===== src/rtl/instr_fetch.sv =====
// Instruction fetch: PC sequencing, single-cycle instruction-memory port and a
// 2-entry {pc, instr} buffer toward decode. Define IFETCH_PERF_CNT_EN to add stall_cnt.
module instr_fetch #(
    parameter int                ADDR_W   = 10,
    parameter logic [ADDR_W-1:0] RESET_PC = '0
) (
    input  logic              clk,
    input  logic              reset,
    input  logic              redirect_valid,
    input  logic [ADDR_W-1:0] redirect_pc,
    output logic              imem_req,
    output logic [ADDR_W-3:0] imem_addr,
    input  logic [31:0]       imem_rdata,
    output logic              out_valid,
    input  logic              out_ready,
    output logic [ADDR_W-1:0] out_pc,
    output logic [31:0]       out_instr
`ifdef IFETCH_PERF_CNT_EN
    ,
    output logic [31:0]       stall_cnt
`endif
);

    localparam logic [ADDR_W-1:0] WORD_MASK = ~ADDR_W'(3);
    localparam logic [ADDR_W-1:0] START_PC  = RESET_PC & WORD_MASK;
    localparam logic [ADDR_W-1:0] PC_STEP   = ADDR_W'(4);

    logic [ADDR_W-1:0] pc;
    logic [ADDR_W-1:0] inflight_pc;
    logic              inflight;
    logic [ADDR_W-1:0] target_pc;

    logic [ADDR_W-1:0] fifo_pc    [2];
    logic [31:0]       fifo_instr [2];
    logic              rd_ptr;
    logic              wr_ptr;
    logic [1:0]        count;

    logic              pop;
    logic              push;
    logic              issue;
    logic [2:0]        occupancy;
    logic [2:0]        occupancy_limit;

    assign target_pc       = redirect_pc & WORD_MASK;
    assign pop             = (count != 2'd0) && out_ready;
    assign push            = inflight;
    assign occupancy       = {1'b0, count} + {2'b00, inflight};
    assign occupancy_limit = 3'd2 + {2'b00, pop};

    // A request is only issued when its response is guaranteed a FIFO slot.
    // Gating with reset keeps the strobe low while reset is held.
    always_comb begin
        issue = 1'b0;
        if (reset && !redirect_valid && (occupancy < occupancy_limit)) begin
            issue = 1'b1;
        end
    end

    assign imem_req  = issue;
    assign imem_addr = pc[ADDR_W-1:2];
    assign out_valid = (count != 2'd0);
    assign out_pc    = fifo_pc[rd_ptr];
    assign out_instr = fifo_instr[rd_ptr];

    // Fetch PC and in-flight tracking; a redirect drops whatever is outstanding.
    always_ff @(posedge clk or negedge reset) begin
        if (!reset) begin
            pc          <= START_PC;
            inflight    <= 1'b0;
            inflight_pc <= '0;
        end else if (redirect_valid) begin
            pc       <= target_pc;
            inflight <= 1'b0;
        end else begin
            inflight <= issue;
            if (issue) begin
                pc          <= pc + PC_STEP;
                inflight_pc <= pc;
            end
        end
    end

    // Two-entry response buffer; the push slot never aliases the head while it is valid.
    always_ff @(posedge clk or negedge reset) begin
        if (!reset) begin
            rd_ptr <= 1'b0;
            wr_ptr <= 1'b0;
            count  <= 2'd0;
            for (int i = 0; i < 2; i++) begin
                fifo_pc[i]    <= '0;
                fifo_instr[i] <= '0;
            end
        end else if (redirect_valid) begin
            rd_ptr <= 1'b0;
            wr_ptr <= 1'b0;
            count  <= 2'd0;
        end else begin
            if (push) begin
                fifo_pc[wr_ptr]    <= inflight_pc;
                fifo_instr[wr_ptr] <= imem_rdata;
                wr_ptr             <= ~wr_ptr;
            end
            if (pop) begin
                rd_ptr <= ~rd_ptr;
            end
            case ({push, pop})
                2'b10:   count <= count + 2'd1;
                2'b01:   count <= count - 2'd1;
                default: count <= count;
            endcase
        end
    end

`ifdef IFETCH_PERF_CNT_EN
    // Decode back-pressure cycles, saturating instead of wrapping.
    always_ff @(posedge clk or negedge reset) begin
        if (!reset) begin
            stall_cnt <= '0;
        end else if (out_valid && !out_ready && (stall_cnt != 32'hFFFF_FFFF)) begin
            stall_cnt <= stall_cnt + 32'd1;
        end
    end
`endif

endmodule


===== config.mk =====
export PLATFORM = ihp-sg13g2
export DESIGN_NAME = instr_fetch
export DESIGN_NICKNAME = d
export VERILOG_FILES = /design/src/rtl/instr_fetch.sv
export SDC_FILE = /design/constraint.sdc
export NUM_CORES = 1
export LEC_CHECK = 0
export ABC_AREA = 1
export BUFFER_PORTS_ARGS = -buffer_cell sg13g2_buf_2
export CAP_MARGIN = 10
export CORE_UTILIZATION = 35
export DETAILED_ROUTE_END_ITERATION = 10
export PLACE_DENSITY = 0.67
export REMOVE_ABC_BUFFERS = 1
export SYNTH_ARGS = -nofsm -noshare
export SYNTH_HDL_FRONTEND = slang
export SYNTH_SLANG_ARGS = --single-unit

===== constraint.sdc =====
create_clock -name clk -period 0.9 [get_ports clk]
set_input_delay 0.045 -clock clk [delete_from_list [all_inputs] [get_ports clk]]
set_output_delay 0.045 -clock clk [all_outputs]
set_load 0.005 [all_outputs]

# ---- After elaboration in Yosys (flattened, before gate mapping)
# Index checks and enable logic that the tools add are counted.
dict set report op_classes {
  add_sub_neg 5
  mul 0
  div_mod_pow 0
  order_cmp 4
  n_eq_ne 2
  shifts 0
  muxes 22
  bitwise_logic 5
  reduce_logical 12
}
# cell n
set ops {}
lappend ops {{32-bit 2-to-1 mux} 4}
lappend ops {{64-bit bitwise mux} 1}
lappend ops {{10-bit 2-to-1 mux} 6}
lappend ops {{32-bit demux with 1-bit select} 1}
lappend ops {{20-bit bitwise mux} 1}
lappend ops {{10-bit by 3-bit adder with 10-bit output, second input constant} 1}
lappend ops {{10-bit demux with 1-bit select} 1}
lappend ops {{2-bit nonzero test} 4}
lappend ops {{1-bit 2-to-1 mux} 6}
lappend ops {{2-bit greater-or-equal comparator, second input constant} 2}
lappend ops {{1-bit logical AND} 4}
lappend ops {{1-bit NOT with 2-bit output} 2}
lappend ops {{2-bit one-hot mux with 2 select lines} 1}
lappend ops {{2-bit AND reduction} 2}
lappend ops {{2-bit by 1-bit adder with 3-bit output} 1}
lappend ops {{2-bit by 1-bit adder with 3-bit output, first input constant} 1}
lappend ops {{3-bit less-than comparator} 1}
lappend ops {{1-bit NOT} 3}
lappend ops {{3-bit nonzero test} 1}
lappend ops {{2-bit by 1-bit adder with 2-bit output, second input constant} 1}
lappend ops {{2-bit by 1-bit == test with 1-bit output, second input constant} 1}
lappend ops {{2-bit == test, second input constant} 1}
lappend ops {{2-bit by 1-bit less-than comparator with 1-bit output, second input constant} 1}
lappend ops {{2-bit 2-to-1 mux} 1}
lappend ops {{2 further kinds} 2}
dict set report totals {
  reg_bits 109
  latch_bits 0
  mem_bits_rw 0
  rom_bits 0
  inputBits 46
  out_inout_bits 52
  elab_cells 60
  mem_count 0
}

# ---- Longest topological paths before layout
# Gate-level depths: netlist of run 1.
dict set report logic_depth {
  word_depth 8
  ltp_mapped 8
  mapped_depth_nobuf 8
}

# ---- Worst setup path before layout of run 1
# Ideal clock, no wire load.
dict set report synth_path {
  path_kind {reg-to-reg}
  from {reg count[1]}
  to {reg pc[3]}
  setup_ns 0.120
  arrival_time_ns 0.773
  required_time_ns 0.780
  setup_slack_ns 0.008
  stages_incl_launch_ff 9
  path_buffers 1
  synth_period_minus_slack_ns 0.892
  cell_sequence {dfrbpq_1 > nand2_1 > nand2_1 > nor2_1 > nand2_2 > nor2_2 > buf_8 > nand3_1 > nand3_1}
}
dict set report synth_between {
  elab_chain_cells 7
  elab_cells_between_ends 8
  cone_classes {2 x add/sub; 1 x order compare; 1 x mux; 4 x reduce/logical}
}
# item line
set synth_rtl {}
lappend synth_rtl {{start: declaration} 37} ;# logic [1:0] count;
lappend synth_rtl {{start signal: assignment} 108} ;# 2'b10: count <= count + 2'd1;
lappend synth_rtl {{start signal: assignment} 109} ;# 2'b01: count <= count - 2'd1;
lappend synth_rtl {{start signal: assignment} 110} ;# default: count <= count;
lappend synth_rtl {{2-bit nonzero test} 46} ;# assign pop = (count != 2'd0) && out_ready;
lappend synth_rtl {{1-bit logical AND} 46}
lappend synth_rtl {{2-bit by 1-bit adder with 3-bit output} 49} ;# assign occupancy_limit = 3'd2 + {2'b00, pop};
lappend synth_rtl {{3-bit less-than comparator *} 55} ;# if (reset && !redirect_valid && (occupancy < occupancy_limit)) begin
lappend synth_rtl {{1-bit logical AND *} 55}
lappend synth_rtl {{1-bit 2-to-1 mux *} 55}
lappend synth_rtl {{2-bit nonzero test (no source line) *} n/a}
lappend synth_rtl {{end signal: assignment} 73} ;# pc <= target_pc;
lappend synth_rtl {{end signal: assignment} 78} ;# pc <= pc + PC_STEP;
lappend synth_rtl {{end: declaration} 28} ;# logic [ADDR_W-1:0] pc;
# Mark *: on every way between the ends. The rest lies on a longest branch, timed or not.
# A chain may end at the register's enable or synchronous reset.

# ---- Final worst setup path of run 1
dict set report layout_path {
  from {reg count[1]}
  to {out imem_req}
}
dict set report layout_between {
  elab_chain_cells 6
  elab_cells_between_ends 7
  cone_classes {2 x add/sub; 1 x order compare; 1 x mux; 3 x reduce/logical}
}
# item line
set layout_rtl {}
lappend layout_rtl {{2-bit nonzero test} 46}
lappend layout_rtl {{1-bit logical AND} 46}
lappend layout_rtl {{2-bit by 1-bit adder with 3-bit output} 49}
lappend layout_rtl {{3-bit less-than comparator *} 55}
lappend layout_rtl {{1-bit logical AND *} 55}
lappend layout_rtl {{1-bit 2-to-1 mux *} 55}
lappend layout_rtl {{end: declaration} 11} ;# output logic imem_req,
# Marks and branches as above.

==> results of run 1 <==
[path summary, 6_finish.rpt]
kind,endpoint,cells after the start
setup / recovery,imem_req,6
hold / removal,pc[9]$_DFFE_PN0P_,5
setup reg to reg,inflight_pc[2]$_DFFE_PN0P_,9
hold reg to reg,fifo_instr[33]$_DFFE_PN0P_,2
max in group asynchronous,rd_ptr$_DFFE_PN0P_,4
min in group asynchronous,fifo_pc[12]$_DFFE_PN0P_,3
[per-layer routing]
layer	part of all wire [%]	wire length (µm)	GRT usage (%)
Metal5	0.11	20	0
Metal2	57	9950	15.9
Metal4	2.2	391	0
Metal3	41	7230	10.0
[power groups by stage]
stage	sequential (mW)	combinational (mW)	clock, mW
floorplan	9.33	1.97	0
global placement	9.35	3.51	0
detailed placement	9.43	3.62	0
CTS	9.38	4.11	4.14
global route	9.54	5.06	4.30
finish	9.42	4.59	4.05
[synth_stat cells]
master / number / area (µm²)
nand2_1: 113 / 820
nand2b_1: 5 / 45.4
or2_2: 2 / 21.8
inv_1: 48 / 261
nand4_1: 1 / 10.9
buf_1: 22 / 160
nand3b_1: 3 / 38.1
dfrbpq_1: 101 / 4950
nor2_2: 4 / 43.5
mux2_1: 40 / 726
a22oi_1: 1 / 10.8
nor3_2: 1 / 16.3
buf_2: 4 / 36.3
nor2_1: 9 / 65.3
nand3_1: 18 / 163
tielo: 1 / 7.26
nand2_2: 3 / 32.7
a21oi_1: 3 / 27.2
inv_2: 1 / 7.26
o21ai_1: 92 / 835
buf_8: 2 / 47.2
nor2b_1: 1 / 9.07
[cells by family (layout without fill, tap and decap cells)]
kind of cell	Yosys count	after routing
and+or+nand+nor	160	160
DFF	101	101
AOI/OAI and AO/OA	96	96
buffers and inverters	77	326
muxes	40	40
other	1	2
[registers in the layout (all words and copies together), names as in the netlist]
signal,count
inflight_pc,8
rd_ptr,1
fifo_instr,64
count,2
fifo_pc,16
inflight,1
wr_ptr,1
pc,8
[repair_timing]
action	4_1_cts	5_1_grt
hold endpoints to repair	74	0
endpoints found under the setup margin	108	117
setup buffers	15	11
cloned	0	0
hold buffers	41	0
gates resized for setup	57	95
pin swaps	12	25
[stage by stage]
step | util [%] | worst slack [ns]
final | 55.1 | -0.158
after global placement | 42.0 | -0.0640
after detailed placement | 42.1 | -0.121
after CTS | 50.4 | -0.141
after floorplan | - | -1.33
after global routing | 55.1 | -0.218
[final cells by class]
cell class / instances / area (µm²) / share of cell area (%)
Timing Repair Buffer: 249 / 3800 / 29.7
Inverter: 49 / 276 / 2.15
Clock buffer: 17 / 749 / 5.85
Sequential cell: 101 / 4960 / 38.7
Multi-Input combinational cell: 296 / 2940 / 23.0
Tie cell: 2 / 14.5 / 0.113
Clock inverter: 11 / 59.9 / 0.468
[cell usage in the layout, fill, tap and decap left out, types with 8 or more instances in the layout]
| cell | instances |
|---|---|
| inv_1 | 55 |
| nand2_2 | 18 |
| dlygate4sd3_1 | 41 |
| buf_8 | 19 |
| buf_16 | 45 |
| buf_1 | 51 |
| nor2_2 | 8 |
| nand2_1 | 98 |
| buf_2 | 105 |
| dfrbpq_1 | 95 |
| nand3_1 | 18 |
| mux2_1 | 40 |
| o21ai_1 | 92 |
[worst register-to-register path, delay by kind of cell (launching register included)]
kind | cells | stage delay, ns
compound gates | 1 | 0.05
simple gates | 5 | 0.39
flops | 1 | 0.21
buf+inv | 3 | 0.28
==> results.toml, run 1 <==
[outcome]
status = "complete, but fails checks"
violations = "fanout limit, setup timing"

[timing]
tightest_slew_ns = 0.245
skew_ns = 0.00650
drv_fanout = 1
finalSetupViolCount = 84
finalMaxSlewViolations = 0
fin_ws_ns = -0.158
fmax_mhz = 945
rsz0062_at_grt = "true"
hold_viol_final = 0
fin_crit_sh_pct = 118
fin_setup_tns_ns = -5.22
holdWs_ns = 0.0267
maxSlewHeadroom_pct = 90.2
finalCriticalPeriod_ns = 1.06

[layout]
nets = 762
antenna-diode-count = 0
syn_to_final_growth_pct = 53.7
final_cell_area_um2 = 12800
final_layout_size_suffix_gt1_share_pct = 29.7
fill_cells = 1166
stdcell_count = 725

[synth]
synth_compound_area_share_pct = 10.5
yosysSeqAreaShare_pct = 59.4
synth_comb_area_leader = "simple AND/OR/NAND/NOR gates"
synthMuxAreaShare_pct = 8.71
synth-seq-cells = 101
synth_xor_xnor_area_share_pct = 0
synthSimpleGateAreaFrac_pct = 15.2
synthCells = 475
synth.distinct_cells = 22
syn-mean-instance-area_um2 = 17.5
synth_area_um2 = 8330
yosys_warnings = 1

[detailed_routing]
drc = 0
via_per_inst = 5.52
drt_iter0_markers = 190
vias = 4001
first_pass_iters = 4
antenna_left = 0
avgRoutedWirePerCell_um = 24.3
wirelength_um = 17600

[clocking]
htreeDepth = 4
cts_tree = "done"
clk_latency_ns = 0.30
clkSinkCount = 101
cts_max_path_buffers = 2
cts_made_buffers = 17
cts_root_buffer = "buf_8"
path_clk_slew_ns = 0.03

[power_and_ir_drop]
p_sw_share_pct = 21.5
vdd_drop_max_uv = 19600
switchingPower_mw = 3.89
p_per_area_nw_per_um2 = 1410
power.share.clock_pct = 22.4
p_int_mw = 14.2
power_leakage_nw = 792
pwr-share-comb_pct = 25.4
finalPower_mw = 18.1
pwr-share-seq_pct = 52.1

[setup_path]
crit_start = "count[1]$_DFFE_PN0P_"
r2r_start = "count[1]$_DFFE_PN0P_"
cp_cell_sequence = "nand2b_1 > nand2_2 > nand2_2 > nor2_2 > buf_8 > buf_8"
crit_path_end_kind = "output port"
crit_path_max_fanout = 5
critPathTopFamily = "simple AND/OR/NAND/NOR gates"
reg2reg_slack_ns = -0.16
cp.required_ns = 0.85
critPathKind = "flop to output port"
slowest_stage = "dfrbpq_2"
crit_arrival_ns = 1.01
crit_path_start_kind = "flop"
critPathBufInv = 2
critical_path.max_stage_delay_ns = 0.21

[die]
num_rows = 40
ios = 98
core_area_um2 = 23200
die_w_um = 189
dieArea_um2 = 35800
start_util_pct = 35.9
tapCellCount = 0
fp.dieH_um = 189

[min_path]
worstHoldStart = "redirect_pc[9]"
hold_path.class = "input pin to flop"

[run]
maxCapViolations = 0

[placement]
place_inst = 631
portBuffers = 93
dpl.hpwl_um = 12200
place_area_um2 = 9780
gp_congestion = 0.519

[global_routing]
overflow = 0
grt_usage_pct = 6.32
grt_pass1_wl_um = 26400
grt_max_degree = 17
grt_pass1_vias = 4162
antenna_found_initial = 0
Note: power is estimated with default switching activity, not from simulation.
==> run 2, diff against run 1 <==
--- a/config.mk
+++ b/config.mk
@@ -12,6 +12,7 @@
 export DETAILED_ROUTE_END_ITERATION = 10
 export PLACE_DENSITY = 0.67
 export REMOVE_ABC_BUFFERS = 1
+export SETUP_SLACK_MARGIN = 0.4
 export SYNTH_ARGS = -nofsm -noshare
 export SYNTH_HDL_FRONTEND = slang
 export SYNTH_SLANG_ARGS = --single-unit
==> run 2 against run 1 <==
The flow still finishes with violations (fanout limit, setup timing). Clock skew hardly changed. Setup slack better by 0.021 ns. Final area is 6.7% higher. Clock power hardly changed. Sequential share of layout area is 2.4 points lower. Maximum frequency is 2.0% higher. Non-clock buffer count is 25 higher. Cell count is 3.4% higher. Utilization is 3.7 points higher. Highest routed layer is now Metal4.
==> results.toml, run 2 (synthesized netlist as in run 1, its figures left out) <==
[detailed_routing]
wl_metal3_um = 7580
first_pass_iters = 4
avgRoutedWirePerCell_um = 24.4
drc = 0
via_per_inst = 5.51
antenna_left = 0
drt_iter0_markers = 262
vias = 4133
wl_metal2_um = 10400
wirelength_um = 18300
wl_metal4_um = 263

[setup_path]
crit_arrival_ns = 0.99
reg2reg_slack_ns = -0.13
crit_path_end_kind = "output port"
crit_path_start_kind = "flop"
critPathKind = "flop to output port"
crit_path_max_fanout = 5
cp.required_ns = 0.85

[layout]
antenna-diode-count = 0
syn_to_final_growth_pct = 63.9
stdcell_count = 750
mostFrequentLayoutCells = "buf_2, nand2_1, o21ai_1, dfrbpq_1"
largest_register_ffs = 64
layout_commonest_cell = "buf_2"
nets = 787
reg_top3 = "fifo_instr x64, fifo_pc x16"
largest-register = "fifo_instr"
final_layout_size_suffix_gt1_share_pct = 33.5

[power_and_ir_drop]
switchingPower_mw = 4.01
p_per_area_nw_per_um2 = 1350
pwr-share-comb_pct = 26.8
power_leakage_nw = 758
p_sw_share_pct = 21.8
power.share.clock_pct = 22.1
p_int_mw = 14.4
pwr-share-seq_pct = 51.2
finalPower_mw = 18.4
vdd_drop_max_uv = 17800

[timing]
finalCriticalPeriod_ns = 1.04
hold_viol_final = 0
fin_crit_sh_pct = 115
finalSetupViolCount = 137
maxSlewHeadroom_pct = 91.9
rsz0062_at_grt = "true"
tightest_slew_ns = 0.202
skew_ns = 0.00644
fin_ws_ns = -0.138
fmax_mhz = 964
drv_fanout = 1
finalMaxSlewViolations = 0

[clocking]
cts_tree = "done"
cts_max_path_buffers = 2
htreeDepth = 4
path_clk_slew_ns = 0.03
cts_made_buffers = 17
clkSinkCount = 101
cts_root_buffer = "buf_8"
clk_latency_ns = 0.30

[placement]
dpl.hpwl_um = 12200
place_inst = 631
gp_congestion = 0.519
portBuffers = 93

[min_path]
hold_path.class = "input pin to flop"

[die]
dieArea_um2 = 35800
num_rows = 40
core_area_um2 = 23200
die_w_um = 189
ios = 98
fp.dieH_um = 189
start_util_pct = 35.9
tapCellCount = 0

[global_routing]
grt_usage_pct = 6.72
grt_pass1_vias = 4343
overflow = 0
antenna_found_initial = 0
grt_pass1_wl_um = 28000
grt_max_degree = 17

[run]
maxCapViolations = 0

[outcome]
violations = "fanout limit, setup timing"
status = "complete, but fails checks"
[run 2: cell count changes in the layout (fill, tap and decap cells not counted), sizes merged]
cell  before  now
buf      225  250
[run 2: power groups by stage]
stage / combinational [mW] / clock (mW) / sequential, mW
3_5_place_dp: 3.62 / 0 / 9.43
6_report: 4.93 / 4.07 / 9.44
3_3_place_gp: 3.51 / 0 / 9.35
4_1_cts: 4.51 / 4.14 / 9.40
5_1_grt: 5.41 / 4.30 / 9.57
2_1_floorplan: 1.97 / 0 / 9.33
[run 2: per-stage QoR]
stage          worst slack (ns)  util (%)  instance area [µm²]  hold slack [ns]  setup TNS, ns
2_1_floorplan             -1.33         -                 8100            0.142        -114.60
3_3_place_gp            -0.0640      42.0                 9750            0.236         -0.639
3_5_place_dp             -0.121      42.1                 9780            0.240          -2.82
4_1_cts                  -0.141      55.6                12900           0.0120          -8.47
5_1_grt                  -0.196      58.8                13700           0.0251         -17.83
6_report                 -0.138      58.8                13700           0.0261         -10.05
[run 2: what timing repair did]
item	4_1_cts	5_1_grt
endpoints found under the hold margin	74	0
pin swaps	28	26
hold buffers	41	0
setup buffers	37	13
resized for setup	152	66
endpoints found under the setup margin	179	151
[run 2: cell type report]
cell class | count | area, µm²
clock inverters | 11 | 59.9
inverters | 49 | 276
repair buffers | 274 | 4630
flip-flops and latches | 101 | 4970
multi-input cells | 296 | 2960
clock buffers | 17 | 749
fillers | 1108 | 9570
tie cells | 2 | 14.5
[run 2: path summary, 6_finish.rpt]
| kind | end | from | cells after the start |
|---|---|---|---|
| setup / recovery | imem_req | count[1]$_DFFE_PN0P_ | 7 |
| hold / removal | pc[9]$_DFFE_PN0P_ | redirect_pc[9] | 5 |
| setup reg to reg | inflight_pc[3]$_DFFE_PN0P_ | count[1]$_DFFE_PN0P_ | 10 |
| hold reg to reg | fifo_instr[33]$_DFFE_PN0P_ | fifo_instr[33]$_DFFE_PN0P_ | 2 |
| max in group asynchronous | fifo_instr[53]$_DFFE_PN0P_ | reset | 4 |
| min in group asynchronous | fifo_pc[12]$_DFFE_PN0P_ | reset | 3 |
[run 2: routing by layer]
| metal | global-route usage (%) | up-vias | share of wire (%) |
|---|---|---|---|
| Metal1 | - | 2174 | - |
| Metal2 | 17.0 | 1910 | 57 |
| Metal3 | 10.5 | 49 | 41 |
| Metal4 | 0 | 0 | 1.4 |
| Metal5 | 0 | - | 0 |
[run 2: worst max-delay path: stages, from the launching register on]
cell and delay (ns):
dfrbpq_2 0.21, nand2_2 0.05, inv_2 0.04, nor2_2 0.06, nand2_2 0.06, nor2_2 0.11, buf_8 0.10, buf_2 0.07
==> run 3, diff against run 2 <==
--- a/config.mk
+++ b/config.mk
@@ -5,7 +5,7 @@
 export SDC_FILE = /design/constraint.sdc
 export NUM_CORES = 1
 export LEC_CHECK = 0
-export ABC_AREA = 1
+export ABC_AREA = 0
 export BUFFER_PORTS_ARGS = -buffer_cell sg13g2_buf_2
 export CAP_MARGIN = 10
 export CORE_UTILIZATION = 35
==> run 3 against run 2 <==
The flow finishes with violations (hold timing, fanout limit, setup timing). Global-route usage decreased by 0.71 points. Clock skew is 0.0029 ns lower. Worst hold slack got worse by 0.039 ns. First-iteration DRC count down 47%. Synthesized cell count shrank 30%. Sequential cell count is the same. Setup slack got worse by 0.010 ns. Total power down 22%. Clock power about the same. Wire length is 13% lower. Critical path type is now flop to flop. Highest routed layer unchanged.
==> results.toml, run 3 <==
[global_routing]
grt_pass1_vias = 3703
grt_max_degree = 17
grt_usage_pct = 6.01
grt_pass1_wl_um = 24600
antenna_found_initial = 0
overflow = 0

[die]
start_util_pct = 35.8
tapCellCount = 0
ios = 98
dieArea_um2 = 35700
core_area_um2 = 23200
fp.dieH_um = 189
num_rows = 40
die_w_um = 189

[timing]
skew_ns = 0.00354
fin_setup_tns_ns = -12.71
holdWs_ns = -0.0124
fmax_mhz = 954
finalSetupViolCount = 139
maxSlewHeadroom_pct = 91.5
fin_crit_sh_pct = 116
rsz0062_at_grt = "true"
drv_fanout = 1
hold_viol_final = 1
fin_ws_ns = -0.148
finalMaxSlewViolations = 0
finalCriticalPeriod_ns = 1.05
tightest_slew_ns = 0.213

[synth]
synth_xor_xnor_area_share_pct = 0.524
synthCells = 334
synth.most_common_cell = "mux2_1"
yosysSeqAreaShare_pct = 59.6
yosys_warnings = 1
synth_top_area_share_pct = 59.6
synthTopCellsByArea = "dfrbpq_1, mux2_1, nand3_1"
synth_comb_area_leader = "multiplexers"
synth_commonest_cells = "mux2_1, dfrbpq_1, nand3_1"
synth_area_leader_cell = "dfrbpq_1"
synthMuxAreaShare_pct = 28.0
synthSimpleGateAreaFrac_pct = 5.85
synth_compound_area_share_pct = 2.57
synth_area_um2 = 8310
synth-seq-cells = 101
syn-mean-instance-area_um2 = 24.9
synthFlopType = "dfrbpq_1"
synth.distinct_cells = 28

[setup_path]
critical_path.max_stage_delay_ns = 0.19
crit_path_max_fanout = 5
cp_cell_sequence = "o21ai_1 > buf_1 > buf_1 > a21o_1 > buf_8 > nand4_1 > nand3_1"
critPathBufInv = 3
path_common_cell = "buf_1"
crit_arrival_ns = 1.22
crit_path_end_kind = "flop"
r2r_start = "inflight$_DFF_PN0_"
reg2reg_slack_ns = -0.15
critPathTopFamily = "compound AO/OA/AOI/OAI gates"
rr_worst_depth = 7
slowest_stage = "dfrbpq_2"
worstReg2RegEnd = "pc[9]$_DFFE_PN0P_"
crit_path_start_kind = "flop"
critPathKind = "flop to flop"
cp.required_ns = 1.07

[layout]
largest-register = "fifo_instr"
mostFrequentLayoutCells = "mux2_1, buf_2, dfrbpq_1, buf_1, dlygate4sd3_1"
final_cell_area_um2 = 12100
syn_to_final_growth_pct = 45.8
nets = 612
final_layout_size_suffix_gt1_share_pct = 32.9
reg_top3 = "fifo_instr x64, fifo_pc x16"
largest_register_ffs = 64
antenna-diode-count = 0
fill_cells = 1192
layout_commonest_cell = "mux2_1"
utilization_pct = 52.2
stdcell_count = 575

[power_and_ir_drop]
p_per_area_nw_per_um2 = 1180
vdd_drop_max_uv = 6020
power_leakage_nw = 823

[clocking]
htreeDepth = 4
cts_max_path_buffers = 2
path_clk_slew_ns = 0.03
cts_root_buffer = "buf_8"
cts_hold_buf = 39
clkSinkCount = 101
cts_made_buffers = 17
cts_tree = "done"
clk_latency_ns = 0.29

[detailed_routing]
vias = 3259
antenna_left = 0
first_pass_iters = 4
drt_iter0_markers = 139
via_per_inst = 5.67
wl_metal2_um = 8660
wl_metal4_um = 226
wirelength_um = 15900
drc = 0
dr.max_layer_used = "Metal4"
wl_metal3_um = 7010
avgRoutedWirePerCell_um = 27.6

[outcome]
violations = "hold timing, fanout limit, setup timing"
status = "complete, but fails checks"

[placement]
gp_congestion = 0.512
place_inst = 472
portBuffers = 93
dpl.hpwl_um = 11300
place_area_um2 = 9750

[min_path]
hold_depth = 3
hold_path.class = "input pin to flop"
hold_end = "pc[8]$_DFFE_PN0P_"
worstHoldStart = "redirect_pc[8]"

[run]
maxCapViolations = 0
run 3: per-stage QoR:
step	setup slack (ns)	power, mW
floorplan	-1.07	9.10
global placement	-0.0387	10.0
detailed placement	-0.0713	10.1
CTS	-0.159	14.4
global route	-0.224	14.9
finish	-0.148	14.4
run 3: cell type report:
cell class,count,area (µm²),area share (%)
Sequential cell,101,4970,41.0
Timing Repair Buffer,234,3220,26.6
Multi-Input combinational cell,205,3080,25.4
Clock buffer,17,749,6.19
Clock inverter,11,59.9,0.494
Inverter,5,29.0,0.240
Tie cell,2,14.5,0.120
run 3: power by group:
part,switching [mW],total [mW],internal (mW)
Sequential,0.422,8.06,7.64
Clock,1.35,4.04,2.70
Combinational,0.711,2.25,1.54
run 3: worst reg2reg max path: stages (launching register included):
cell and delay (ns):
dfrbpq_2 0.19, o21ai_1 0.15, buf_1 0.11, buf_1 0.06
a21o_1 0.15, buf_8 0.10, nand4_1 0.11, nand3_1 0.06
run 3: cell families after synthesis:
family	after synthesis
AOI/OAI and AO/OA	21
xor gates and xnor gates	3
muxes	128
other	1
and+or+nand+nor	53
DFF	101
buffers and inverters	27
run 3: what timing repair did:
item | CTS | global route
pin swaps | 8 | 5
setup endpoints to repair | 151 | 151
cloned | 0 | 0
hold endpoints to repair | 72 | 1
setup buffers | 28 | 8
gates resized for setup | 60 | 14
run 3: worst max-delay path by stage:
stage                            start                    endpoint  slack (ns)  cells past startpoint
global route        inflight$_DFF_PN0_                    imem_req       -0.22                      5
CTS                 inflight$_DFF_PN0_                    imem_req       -0.16                      5
floorplan           inflight$_DFF_PN0_   fifo_instr[0]$_DFFE_PN0P_       -1.07                      2
global placement    inflight$_DFF_PN0_  inflight_pc[6]$_DFFE_PN0P_       -0.04                      5
finish              inflight$_DFF_PN0_           pc[9]$_DFFE_PN0P_       -0.15                      7
detailed placement  inflight$_DFF_PN0_  inflight_pc[8]$_DFFE_PN0P_       -0.07                      5
run 3: metal layers:
| metal | up-vias | track usage, % |
|---|---|---|
| Metal5 | - | 0 |
| Metal4 | 0 | 0.312 |
| Metal3 | 33 | 9.84 |
| Metal2 | 1474 | 14.4 |
| Metal1 | 1752 | - |
